File: src/rtl/clk_monitor_pkg.sv
// Shared types and default parameters for the clock monitor.
// The window-sum width helper keeps the top-level and any reader consistent.
package clk_monitor_pkg;

  typedef enum logic [1:0] {
    IDLE = 2'd0,
    ARM  = 2'd1,
    MEAS = 2'd2,
    STOP = 2'd3
  } clk_mon_state_t;

  localparam int DEF_CNT_W    = 16;
  localparam int DEF_TIMEOUT  = 1024;
  localparam int DEF_WIN_LOG2 = 3;
  localparam int DEF_EXP_MIN  = 8;
  localparam int DEF_EXP_MAX  = 12;

  // Wide enough to hold 2**win_log2 periods of cnt_w bits without overflow.
  function automatic int win_sum_w(input int cnt_w, input int win_log2);
    return cnt_w + win_log2;
  endfunction

endpackage

File: src/rtl/sync_rise_detect.sv
// Multi-flop synchronizer for an asynchronous level, followed by a one-cycle
// rising-edge pulse generated in the clk domain.
module sync_rise_detect #(
  parameter int STAGES = 2
) (
  input  logic clk,
  input  logic rst,
  input  logic async_in,
  output logic rise
);

  logic [STAGES-1:0] sync_p0;
  logic              prev_p1;

  always_ff @(posedge clk) begin
    if (rst) begin
      sync_p0 <= '0;
      prev_p1 <= 1'b0;
    end else begin
      sync_p0 <= {sync_p0[STAGES-2:0], async_in};
      prev_p1 <= sync_p0[STAGES-1];
    end
  end

  assign rise = sync_p0[STAGES-1] & ~prev_p1;

endmodule

File: src/rtl/clk_monitor.sv
// Measures the period of an asynchronous clock in clk cycles, tracks min/max,
// sums fixed-size windows and flags stopped or out-of-range behaviour.
module clk_monitor
  import clk_monitor_pkg::*;
#(
  parameter int CNT_W    = DEF_CNT_W,
  parameter int TIMEOUT  = DEF_TIMEOUT,
  parameter int WIN_LOG2 = DEF_WIN_LOG2,
  parameter int EXP_MIN  = DEF_EXP_MIN,
  parameter int EXP_MAX  = DEF_EXP_MAX
) (
  input  logic                                   clk,
  input  logic                                   rst,
  input  logic                                   en,
  input  logic                                   mon_clk,
  output logic [CNT_W-1:0]                       last_period,
  output logic                                   period_valid,
  output logic [CNT_W-1:0]                       min_period,
  output logic [CNT_W-1:0]                       max_period,
  output logic [win_sum_w(CNT_W, WIN_LOG2)-1:0]  win_sum,
  output logic                                   win_done,
  output logic                                   stopped,
  output logic                                   out_of_range
);

  localparam int               SUM_W     = win_sum_w(CNT_W, WIN_LOG2);
  localparam logic [CNT_W-1:0] TIMEOUT_C = CNT_W'(TIMEOUT);
  localparam logic [CNT_W-1:0] EXP_MIN_C = CNT_W'(EXP_MIN);
  localparam logic [CNT_W-1:0] EXP_MAX_C = CNT_W'(EXP_MAX);

  clk_mon_state_t       state;
  logic [CNT_W-1:0]     cnt;
  logic [SUM_W-1:0]     acc;
  logic [WIN_LOG2-1:0]  win_cnt;
  logic                 rise;

  function automatic logic [CNT_W-1:0] sat_inc(input logic [CNT_W-1:0] v);
    return (v == '1) ? v : v + 1'b1;
  endfunction

  function automatic logic in_range(input logic [CNT_W-1:0] v);
    return (v >= EXP_MIN_C) && (v <= EXP_MAX_C);
  endfunction

  sync_rise_detect #(.STAGES(2)) u_sync (
    .clk      (clk),
    .rst      (rst),
    .async_in (mon_clk),
    .rise     (rise)
  );

  always_ff @(posedge clk) begin
    if (rst) begin
      state        <= IDLE;
      cnt          <= '0;
      acc          <= '0;
      win_cnt      <= '0;
      last_period  <= '0;
      period_valid <= 1'b0;
      min_period   <= '1;
      max_period   <= '0;
      win_sum      <= '0;
      win_done     <= 1'b0;
      stopped      <= 1'b0;
      out_of_range <= 1'b0;
    end else begin
      period_valid <= 1'b0;
      win_done     <= 1'b0;
      if (!en) begin
        state   <= IDLE;
        stopped <= 1'b0;
      end else begin
        case (state)
          IDLE: begin
            state        <= ARM;
            min_period   <= '1;
            max_period   <= '0;
            out_of_range <= 1'b0;
            stopped      <= 1'b0;
            acc          <= '0;
            win_cnt      <= '0;
          end
          ARM: begin
            if (rise) begin
              state <= MEAS;
              cnt   <= CNT_W'(1);
            end
          end
          MEAS: begin
            // A rise on the timeout cycle still counts as a valid period.
            if (rise) begin
              last_period  <= cnt;
              period_valid <= 1'b1;
              if (cnt < min_period) min_period <= cnt;
              if (cnt > max_period) max_period <= cnt;
              if (!in_range(cnt)) out_of_range <= 1'b1;
              if (win_cnt == '1) begin
                win_sum  <= acc + SUM_W'(cnt);
                win_done <= 1'b1;
                acc      <= '0;
              end else begin
                acc <= acc + SUM_W'(cnt);
              end
              win_cnt <= win_cnt + 1'b1;
              cnt     <= CNT_W'(1);
            end else if (cnt == TIMEOUT_C) begin
              state   <= STOP;
              stopped <= 1'b1;
              acc     <= '0;
              win_cnt <= '0;
            end else begin
              cnt <= sat_inc(cnt);
            end
          end
          STOP: begin
            if (rise) begin
              state   <= MEAS;
              cnt     <= CNT_W'(1);
              stopped <= 1'b0;
            end
          end
          default: state <= IDLE;
        endcase
      end
    end
  end

endmodule

File: config.mk
export PLATFORM = ihp-sg13g2
export DESIGN_NAME = clk_monitor
export DESIGN_NICKNAME = d
export VERILOG_FILES = /design/src/rtl/clk_monitor_pkg.sv /design/src/rtl/sync_rise_detect.sv /design/src/rtl/clk_monitor.sv
export SDC_FILE = /design/constraint.sdc
export NUM_CORES = 1
export LEC_CHECK = 0
export BUFFER_PORTS_ARGS = -buffer_cell sg13g2_buf_2
export CAP_MARGIN = 20
export CORE_ASPECT_RATIO = 0.75
export CORE_MARGIN = 20
export CORE_UTILIZATION = 37
export DETAILED_ROUTE_END_ITERATION = 16
export GPL_TIMING_DRIVEN = 0
export SLEW_MARGIN = 5
export SYNTH_ARGS = -nofsm -noshare
export SYNTH_HDL_FRONTEND = slang
export SYNTH_SLANG_ARGS = --single-unit
File: constraint.sdc
create_clock -name clk -period 2.2 [get_ports clk]
set_clock_uncertainty 0.05 [all_clocks]
set_input_delay 0.44 -clock clk [delete_from_list [all_inputs] [get_ports clk]]
set_output_delay 0.44 -clock clk [all_outputs]
set_load 0.1 [all_outputs]
==> results of run 1 <==
## state kept, by name (all words and copies together) (netlist names)
signal and flops:
state 2, acc 19, period_valid 1, max_period 16, min_period 16, u_sync.sync_p0 2
win_cnt 3, stopped 1, win_sum 19, cnt 16, last_period 16, win_done 1
out_of_range 1, u_sync.prev_p1 1
## path summary, 6_finish.rpt
kind | from | endpoint
setup reg to reg | cnt[4]$_SDFFE_PP0P_ | win_cnt[1]$_SDFFE_PP0P_
setup / recovery | cnt[4]$_SDFFE_PP0P_ | win_cnt[1]$_SDFFE_PP0P_
hold / removal | mon_clk | u_sync.sync_p0[0]$_SDFF_PP0_
hold reg to reg | u_sync.sync_p0[0]$_SDFF_PP0_ | u_sync.sync_p0[1]$_SDFF_PP0_
## synth_stat cells (all sizes together)
cell type | n | share of area, %
nand2 | 126 | 7.3
dfrbpq | 114 | 44
nor2 | 78 | 4.6
a21oi | 73 | 5.7
buf | 70 | 5.0
o21ai | 70 | 5.0
inv | 46 | 2.0
nor3 | 30 | 2.2
xnor2 | 29 | 3.3
nand3 | 27 | 1.9
nor2b | 25 | 1.8
or2 | 22 | 1.6
mux2 | 21 | 3.0
nand2b | 18 | 1.3
a22oi | 16 | 1.4
xor2 | 16 | 1.8
and2 | 15 | 1.1
a21o | 13 | 1.3
nor4 | 13 | 1.4
a221oi | 11 | 1.3
nand4 | 9 | 0.78
nand3b | 6 | 0.61
and3 | 3 | 0.30
or4 | 3 | 0.35
and4 | 2 | 0.23
or3 | 2 | 0.20
tiehi | 1 | 0.058
## critical path: cells and delay by family (launching register included)
kind | cells | cell delay [ns]
AND/OR/NAND/NOR | 3 | 0.41
AO/OA/AOI/OAI | 3 | 0.33
flip-flops | 1 | 0.16
buffers and inverters | 8 | 1.02
## layout make-up
class	count	area share (%)
multi-input combinational	628	37.83
clock inverter	14	0.4710
clock buffer	49	9.297
sequential	114	34.52
tie	114	5.114
timing repair buffer	134	7.233
buffer	70	3.959
inverter	46	1.581
## kinds of logic (layout without fill, tap and decap cells)
kind of cell | count (synthesis) | after routing | synth area share (%)
AND/OR/NAND/NOR | 379 | 379 | 25.60
AO/OA/AOI/OAI | 183 | 183 | 14.66
buffers and inverters | 116 | 313 | 7.054
flip-flops | 114 | 114 | 44.40
XOR/XNOR | 45 | 45 | 5.193
multiplexers | 21 | 21 | 3.029
other | 1 | 114 | 0.05770
## metal layers
metal   vias up  wire length, µm  global-route usage (%)  share of wire (%)
Metal1     3475                -                       -                  -
Metal2     3078            15550                   19.30                 48
Metal3      119            16360                   15.58                 50
Metal4        0              703                  0.1235                2.2
Metal5        -                0                       0                  0
## timing repair
action	CTS	global route
setup buffers	5	11
resized for setup	11	20
endpoints found under the hold margin	0	0
setup endpoints to repair	40	71
pin swaps	5	8
## power groups by stage
stage               clock [mW]  sequential (mW)  combinational [mW]
floorplan                    0             2.80              0.0922
global placement             0             2.80               0.130
detailed placement           0             2.80               0.143
CTS                       3.08             2.78               0.145
global route              3.19             2.77               0.167
finish                    3.07             2.78               0.152
==> run metrics, run 1 <==
CP max stage cell=dfrbpq_1; largest net degree at the start of global routing=17; antenna cell count=0; worst path required time=2.39 ns; clock buffer count from CTS=49; # DRC=0; row cnt=41; WS Path Type=reg -> reg; Die Width=252.9 µm; design area=16180 µm²; area added between synthesis and finish=28.62%; most frequent cells in the layout=125 x nand2_1, 114 x dfrbpq_1, 114 x tiehi; #FFs+latches synth=114; Slew Limit Headroom=82.71%; Reg2Reg Depth=14; Max Clk Rate=476.7 MHz; Net Switching=1.002 mW; Avg WL per Cell=27.90 µm; TritonCTS Sinks=114; total chip power=5.994 mW; fraction of layout cells with a size suffix above 1=16.68%; Iter 0 DRT Violations=322; FILL cells=1995; Largest stage delay, worst path=0.16 ns; maximum vdd drop=0.01056 V; placed instance area=14390 µm²; fin util=49.09%; Final ANT Viol Nets=0; Placeable Area=32950 µm²; Critical Path Most Common Cell=buf_2; sequential area share after synthesis=44.40%; pins over their slew limit=0; # Max-Cap Violations=0; crit-path max FO=8; maximum clock path buffer count=3; I/O Pins=75; r2r setup slk=0.10 ns; setup slack after layout=0.1023 ns; CP cell instances=buf_2, buf_2, buf_1, nor3_1, nand3_1, buf_4, nor3_2, o21ai_1, buf_2, buf_2, buf_2, buf_2, o21ai_1, a21oi_1; CTS tree=built; initial antenna violation count=0; Final setup viols=0; min cycle time layout=2.098 ns; I/O Buffers=72; area of the multi-input gates=6120 µm²; Post-CTS Hold Fix Bufs=0; DRT Pass-1 Iters=4; sequential share of power=46.3%; first-pass GRT wire length=48870 µm; fin cells=1169; Hold Path Class=in -> reg; critical path startpoint category=flip-flop; most common cell after layout, fill and taps aside=nand2_1; placer congestion estimate=0.5247; Worst setup EP type=flip-flop; Leak=1130 nW; Final #Nets=1161; Well Taps=0; vias per inst=5.707; status=finished, violations left; total gr overflow=0; Initial Util=38.17%; drt total wl=32620 µm; synth warn=1; Avg Inst Size Synth=14.64 µm²; Worst Tran Pin Value=0.4336 ns; Setup TNS Final=0 ns; Synth cell types=37; Sw Share=16.72%; dpl ws=-0.2610 ns; routed vias=6672; max-fanout violation count=1; CTS clk-pin slew, worst paths=0.03 ns; Comb pwr share=2.5%; Clock power frac=51.2%; Die Height=199.7 µm; GRT Total Usage=8.655%; worst skew pair latency=0.37 ns; Root Buffer=buf_8; DP Cell Count=1090; Fin Hold WS=0.1773 ns; H-tree Lvls=5; hpwl dp=25480 µm; Final Hold Fails=0; vias in the first global route=6850; CP arrival=2.29 ns; Synth Instances=859; Hold Crit Depth=2; Register Area=5585 µm²; Die ar.=50500 µm²; failing checks=max-fanout violations; Power Dens Cells=370.5 nW/µm²; Mapped Area=12580 µm²; Period Utilization, post-route=95.35%; Int Pwr=4.991 mW
No activity file was read; power rests on OpenSTA's default activity.
==> inputs of run 2 (changes only) <==
--- a/config.mk
+++ b/config.mk
@@ -12,6 +12,7 @@
 export CORE_UTILIZATION = 37
 export DETAILED_ROUTE_END_ITERATION = 16
 export GPL_TIMING_DRIVEN = 0
+export REMOVE_ABC_BUFFERS = 1
 export SLEW_MARGIN = 5
 export SYNTH_ARGS = -nofsm -noshare
 export SYNTH_HDL_FRONTEND = slang
==> run metrics, run 2 (synthesized netlist as in run 1, its figures left out) <==
Initial Util=38.17%; routed vias=6372; worst r2r src=cnt[1]$_SDFFE_PP0P_; largest net degree at the start of global routing=17; DRT Pass-1 Iters=4; Critical Path Most Common Cell=a21oi_2; initial antenna violation count=0; CTS clk-pin slew, worst paths=0.02 ns; critical path startpoint category=flip-flop; Hold Path Class=in -> reg; CP max stage cell=a221oi_1; # DRC=0; clock buffer count from CTS=49; Die Height=199.7 µm; GRT Total Usage=7.615%; maximum clock path buffer count=3; Period Utilization, post-route=94.44%; Final #Nets=1129; CTS tree=built; reg2reg end=acc[9]$_SDFFE_PP0P_; first-pass GRT wire length=44240 µm; Leak=1149 nW; Placeable Area=32950 µm²; Final Hold Fails=0; Die Width=252.9 µm; largest registers=acc (19), win_sum (19); Setup TNS Final=0 ns; fraction of layout cells with a size suffix above 1=13.90%; min cycle time layout=2.078 ns; worst path required time=2.39 ns; fin util=47.91%; vias per inst=5.604; Die ar.=50500 µm²; failing checks=max-fanout violations; Largest stage delay, worst path=0.24 ns; Worst Tran Pin Value=0.2880 ns; pins over their slew limit=0; H-tree Lvls=5; Final ANT Viol Nets=0; Iter 0 DRT Violations=316; I/O Buffers=74; Worst setup EP type=flip-flop; drt total wl=28540 µm; Hold Crit Depth=2; WS Path Type=reg -> reg; antenna cell count=0; I/O Pins=75; most common cell after layout, fill and taps aside=nand2_1; Well Taps=0; CP delay by family, top=compound AO/OA/AOI/OAI gates; Max Clk Rate=481.3 MHz; placer congestion estimate=0.5079; Reg2Reg Depth=14; CP arrival=2.27 ns; CP Buf/Inv Count=4; Worst Hold Path EP=u_sync.sync_p0[0]$_SDFF_PP0_; area added between synthesis and finish=25.52%; min-delay src=mon_clk; TritonCTS Sinks=114; status=finished, violations left; FILL cells=2002; # Max-Cap Violations=0; max-fanout violation count=1; row cnt=41; r2r setup slk=0.12 ns; vias in the first global route=6621; maximum vdd drop=0.008485 V; total gr overflow=0; Slew Limit Headroom=88.51%; CP cell instances=buf_1, buf_4, or2_1, a221oi_1, o21ai_1, buf_2, a21oi_2, o21ai_1, buf_2, a21oi_2, or3_1, nand3_1, mux2_1, a21oi_2; worst skew pair latency=0.37 ns; Power Dens Cells=376.1 nW/µm²; Root Buffer=buf_8; most frequent cells in the layout=126 x nand2_1, 114 x dfrbpq_1, 114 x tiehi; Post-CTS Hold Fix Bufs=0; crit-path max FO=8; Final setup viols=0; Avg WL per Cell=25.10 µm; hpwl dp=21910 µm
-- run 2: cell types whose count changed in the layout (fill, tap and decap cells not counted), sizes merged --
cell and change:
buf -32
-- run 2: how the worst max path moves through the flow --
stage	start	endpoint	slack, ns	depth (start not counted)
6_report	cnt[1]$_SDFFE_PP0P_	acc[9]$_SDFFE_PP0P_	0.12	14
4_1_cts	cnt[11]$_SDFFE_PP0P_	acc[0]$_SDFFE_PP0P_	0.02	10
3_3_place_gp	rst	max_period[1]$_SDFFE_PP0P_	-0.71	6
5_1_grt	cnt[11]$_SDFFE_PP0P_	acc[0]$_SDFFE_PP0P_	-0.03	11
3_5_place_dp	cnt[1]$_SDFFE_PP0P_	cnt[6]$_SDFFE_PP0P_	-0.17	13
2_1_floorplan	min_period[0]$_SDFFE_PP1P_	min_period[0]$_SDFFE_PP1P_	0.11	10
-- run 2: per-layer routing --
layer	part of all wire [%]	up-vias	track usage, %	routed length (µm)
Metal5	0	-	0	0
Metal3	48	127	13.34	13810
Metal4	2.9	0	0.2470	820
Metal2	49	2832	17.33	13910
Metal1	-	3413	-	-
-- run 2: stage by stage --
step	total power, mW	hold WS (ns)	setup slack, ns	instances	instance area, µm²
after floorplan	2.871	0.1932	0.1127	902	12760
after global routing	6.105	0.1536	-0.02819	1137	15790
final	5.938	0.1795	0.1224	1137	15790
after CTS	5.966	0.1517	0.02081	1122	15640
after detailed placement	2.920	0.1990	-0.1731	1054	14000
after global placement	2.909	0.1974	-0.7119	976	13440
-- run 2: area by class of cell --
type | count | area [µm²] | share of cell area (%)
sequential | 114 | 5585 | 35.37
clock buffer | 49 | 1504 | 9.527
timing repair buffer | 172 | 1432 | 9.067
multi-input combinational | 628 | 6113 | 38.72
clock inverter | 14 | 76.20 | 0.4826
tie | 114 | 827.4 | 5.240
inverter | 46 | 252.2 | 1.597
-- run 2: what timing repair did --
item / CTS / global route
endpoints found under the setup margin: 44 / 67
endpoints found under the hold margin: 0 / 0
setup buffers: 5 / 15
resized for setup: 4 / 12
pin swaps: 5 / 9
-- run 2: worst reg2reg max path, stage delays in order (launching register included) --
cell	delay (ns)
dfrbpq_1	0.16
buf_1	0.14
buf_4	0.14
or2_1	0.11
a221oi_1	0.24
o21ai_1	0.10
buf_2	0.11
a21oi_2	0.09
o21ai_1	0.08
buf_2	0.10
a21oi_2	0.12
or3_1	0.12
nand3_1	0.14
mux2_1	0.19
a21oi_2	0.05
-- run 2: where the power goes --
group,switching (mW),internal [mW]
combinational,0.0915,0.0387
sequential,0.00308,2.77
clock,0.860,2.17
==> inputs of run 3 (changes only) <==
--- a/config.mk
+++ b/config.mk
@@ -5,12 +5,12 @@
 export SDC_FILE = /design/constraint.sdc
 export NUM_CORES = 1
 export LEC_CHECK = 0
-export BUFFER_PORTS_ARGS = -buffer_cell sg13g2_buf_2
 export CAP_MARGIN = 20
 export CORE_ASPECT_RATIO = 0.75
 export CORE_MARGIN = 20
 export CORE_UTILIZATION = 37
 export DETAILED_ROUTE_END_ITERATION = 16
+export DONT_BUFFER_PORTS = 1
 export GPL_TIMING_DRIVEN = 0
 export REMOVE_ABC_BUFFERS = 1
 export SLEW_MARGIN = 5
==> run metrics, run 3 (synthesized netlist as in run 1, its figures left out) <==
status=finished, violations left; failing checks=max-fanout violations; CTS clk-pin slew, worst paths=0.02 ns; setup slack after layout=0.1365 ns; DR WL Metal4=612 µm; vias per inst=5.831; Final #Nets=1030; Period Utilization, post-route=93.79%; I/O Pins=75; critical path startpoint category=flip-flop; Initial Util=38.17%; Final ANT Viol Nets=0; max-fanout violation count=1; RSZ-0062 raised after global routing=false; antenna cell count=0; Final Hold Fails=0; fraction of layout cells with a size suffix above 1=9.152%; largest net degree at the start of global routing=82; # DRC=0; first-pass GRT wire length=42620 µm; CP Capture Point=acc[9]$_SDFFE_PP0P_; DRT Metal2 WL=13400 µm; Power Dens Cells=396.2 nW/µm²; Well Taps=0; Hold Path Class=in -> reg; worst skew pair latency=0.37 ns; Register Area=5599 µm²; I/O Buffers=0; r2r setup slk=0.14 ns; Worst setup EP type=flip-flop; clock buffer count from CTS=49; Metal3 WL=13600 µm; Hold Crit Depth=1; Die Height=199.7 µm; min cycle time layout=2.063 ns; placer congestion estimate=0.5085; largest registers=acc (19), win_sum (19); Max Clk Rate=484.6 MHz; CP startpoint=cnt[1]$_SDFFE_PP0P_; initial antenna violation count=0; H-tree Lvls=5; hpwl dp=20690 µm; Die Width=252.9 µm; Setup TNS Final=0 ns; maximum vdd drop=0.01793 V; routed vias=6053; WS Path Type=reg -> reg; Root Buffer=buf_8; Avg WL per Cell=26.60 µm; GRT Total Usage=7.354%; FILL cells=1983; Worst Tran Pin Value=0.5393 ns; dpl ws=-0.2966 ns; area of the multi-input gates=6116 µm²; most common cell after layout, fill and taps aside=nand2_1; DRT Pass-1 Iters=4; reg2reg end=acc[9]$_SDFFE_PP0P_; worst r2r src=cnt[1]$_SDFFE_PP0P_; pins over their slew limit=0; Die ar.=50500 µm²; Iter 0 DRT Violations=267; TritonCTS Sinks=114; Slew Limit Headroom=78.49%; Final setup viols=0; Placeable Area=32950 µm²; crit-path max FO=8; drt total wl=27610 µm; total gr overflow=0; area added between synthesis and finish=18.91%; worst path required time=2.40 ns; maximum clock path buffer count=3; Reg2Reg Depth=12; # Max-Cap Violations=0; CP arrival=2.27 ns; CTS tree=built; Post-CTS Hold Fix Bufs=0; vias in the first global route=6198; row cnt=41; most frequent cells in the layout=126 x nand2_1, 114 x tiehi, 106 x dfrbpq_1; Leak=1200 nW
## run 3: changes by cell type in the layout (fill, tap and decap cells not counted)
cell	change
dfrbpq_2	+8
buf_2	-72
dfrbpq_1	-8
nor2_2	+1
buf_1	-27
nor2_1	-1
## run 3: worst min path at each step
stage,start,to,slack (ns)
detailed placement,u_sync.sync_p0[0]$_SDFF_PP0_,u_sync.sync_p0[1]$_SDFF_PP0_,0.20
global route,rst,acc[9]$_SDFFE_PP0P_,0.10
floorplan,u_sync.sync_p0[0]$_SDFF_PP0_,u_sync.sync_p0[1]$_SDFF_PP0_,0.19
finish,rst,last_period[0]$_SDFFE_PP0P_,0.09
global placement,u_sync.sync_p0[0]$_SDFF_PP0_,u_sync.sync_p0[1]$_SDFF_PP0_,0.20
CTS,mon_clk,u_sync.sync_p0[0]$_SDFF_PP0_,0.1
## run 3: cell type report
type / instances / share of cell area (%)
sequential: 114 / 37.43
clock inverter: 14 / 0.5095
timing repair buffer: 73 / 3.894
multi-input combinational: 628 / 40.89
tie: 114 / 5.531
inverter: 46 / 1.686
clock buffer: 49 / 10.06
## run 3: critical path, stage by stage (launching register included)
cell	delay, ns
dfrbpq_1	0.26
buf_4	0.17
or2_1	0.08
a221oi_1	0.11
o21ai_1	0.24
buf_1	0.13
a21oi_2	0.07
o21ai_1	0.21
a21oi_2	0.15
or3_1	0.16
nand3_1	0.07
mux2_1	0.19
a21oi_2	0.06
## run 3: routing by layer
metal | vias to the layer above | share of wire (%) | GRT usage (%)
Metal1 | 3219 | - | -
Metal2 | 2743 | 49 | 16.75
Metal3 | 91 | 49 | 13.05
Metal4 | 0 | 2.2 | 0
Metal5 | - | 0 | 0
## run 3: timing repair
item | in CTS | in global routing
gates cloned | 0 | 0
setup buffers | 4 | 7
gates resized for setup | 6 | 23
pin swaps | 2 | 9
setup endpoints to repair | 39 | 65
## run 3: report_power, final
group / total, mW / internal, mW / switching, mW
Combinational: 0.102 / 0.0323 / 0.0695
Clock: 3.04 / 2.17 / 0.872
Sequential: 2.78 / 2.77 / 0.00668
Total: 5.93 / 4.98 / 0.948
## run 3: through the flow
stage	hold slack, ns	util (%)	total power, mW	cell area [µm²]	cells
6_report	0.09209	45.39	5.926	14960	1038
5_1_grt	0.1043	45.39	6.080	14960	1038
4_1_cts	0.09921	45.08	5.938	14860	1033
3_5_place_dp	0.1980	40.14	2.896	13230	966
3_3_place_gp	0.1985	38.73	2.892	12760	902
2_1_floorplan	0.1932	-	2.871	12760	902
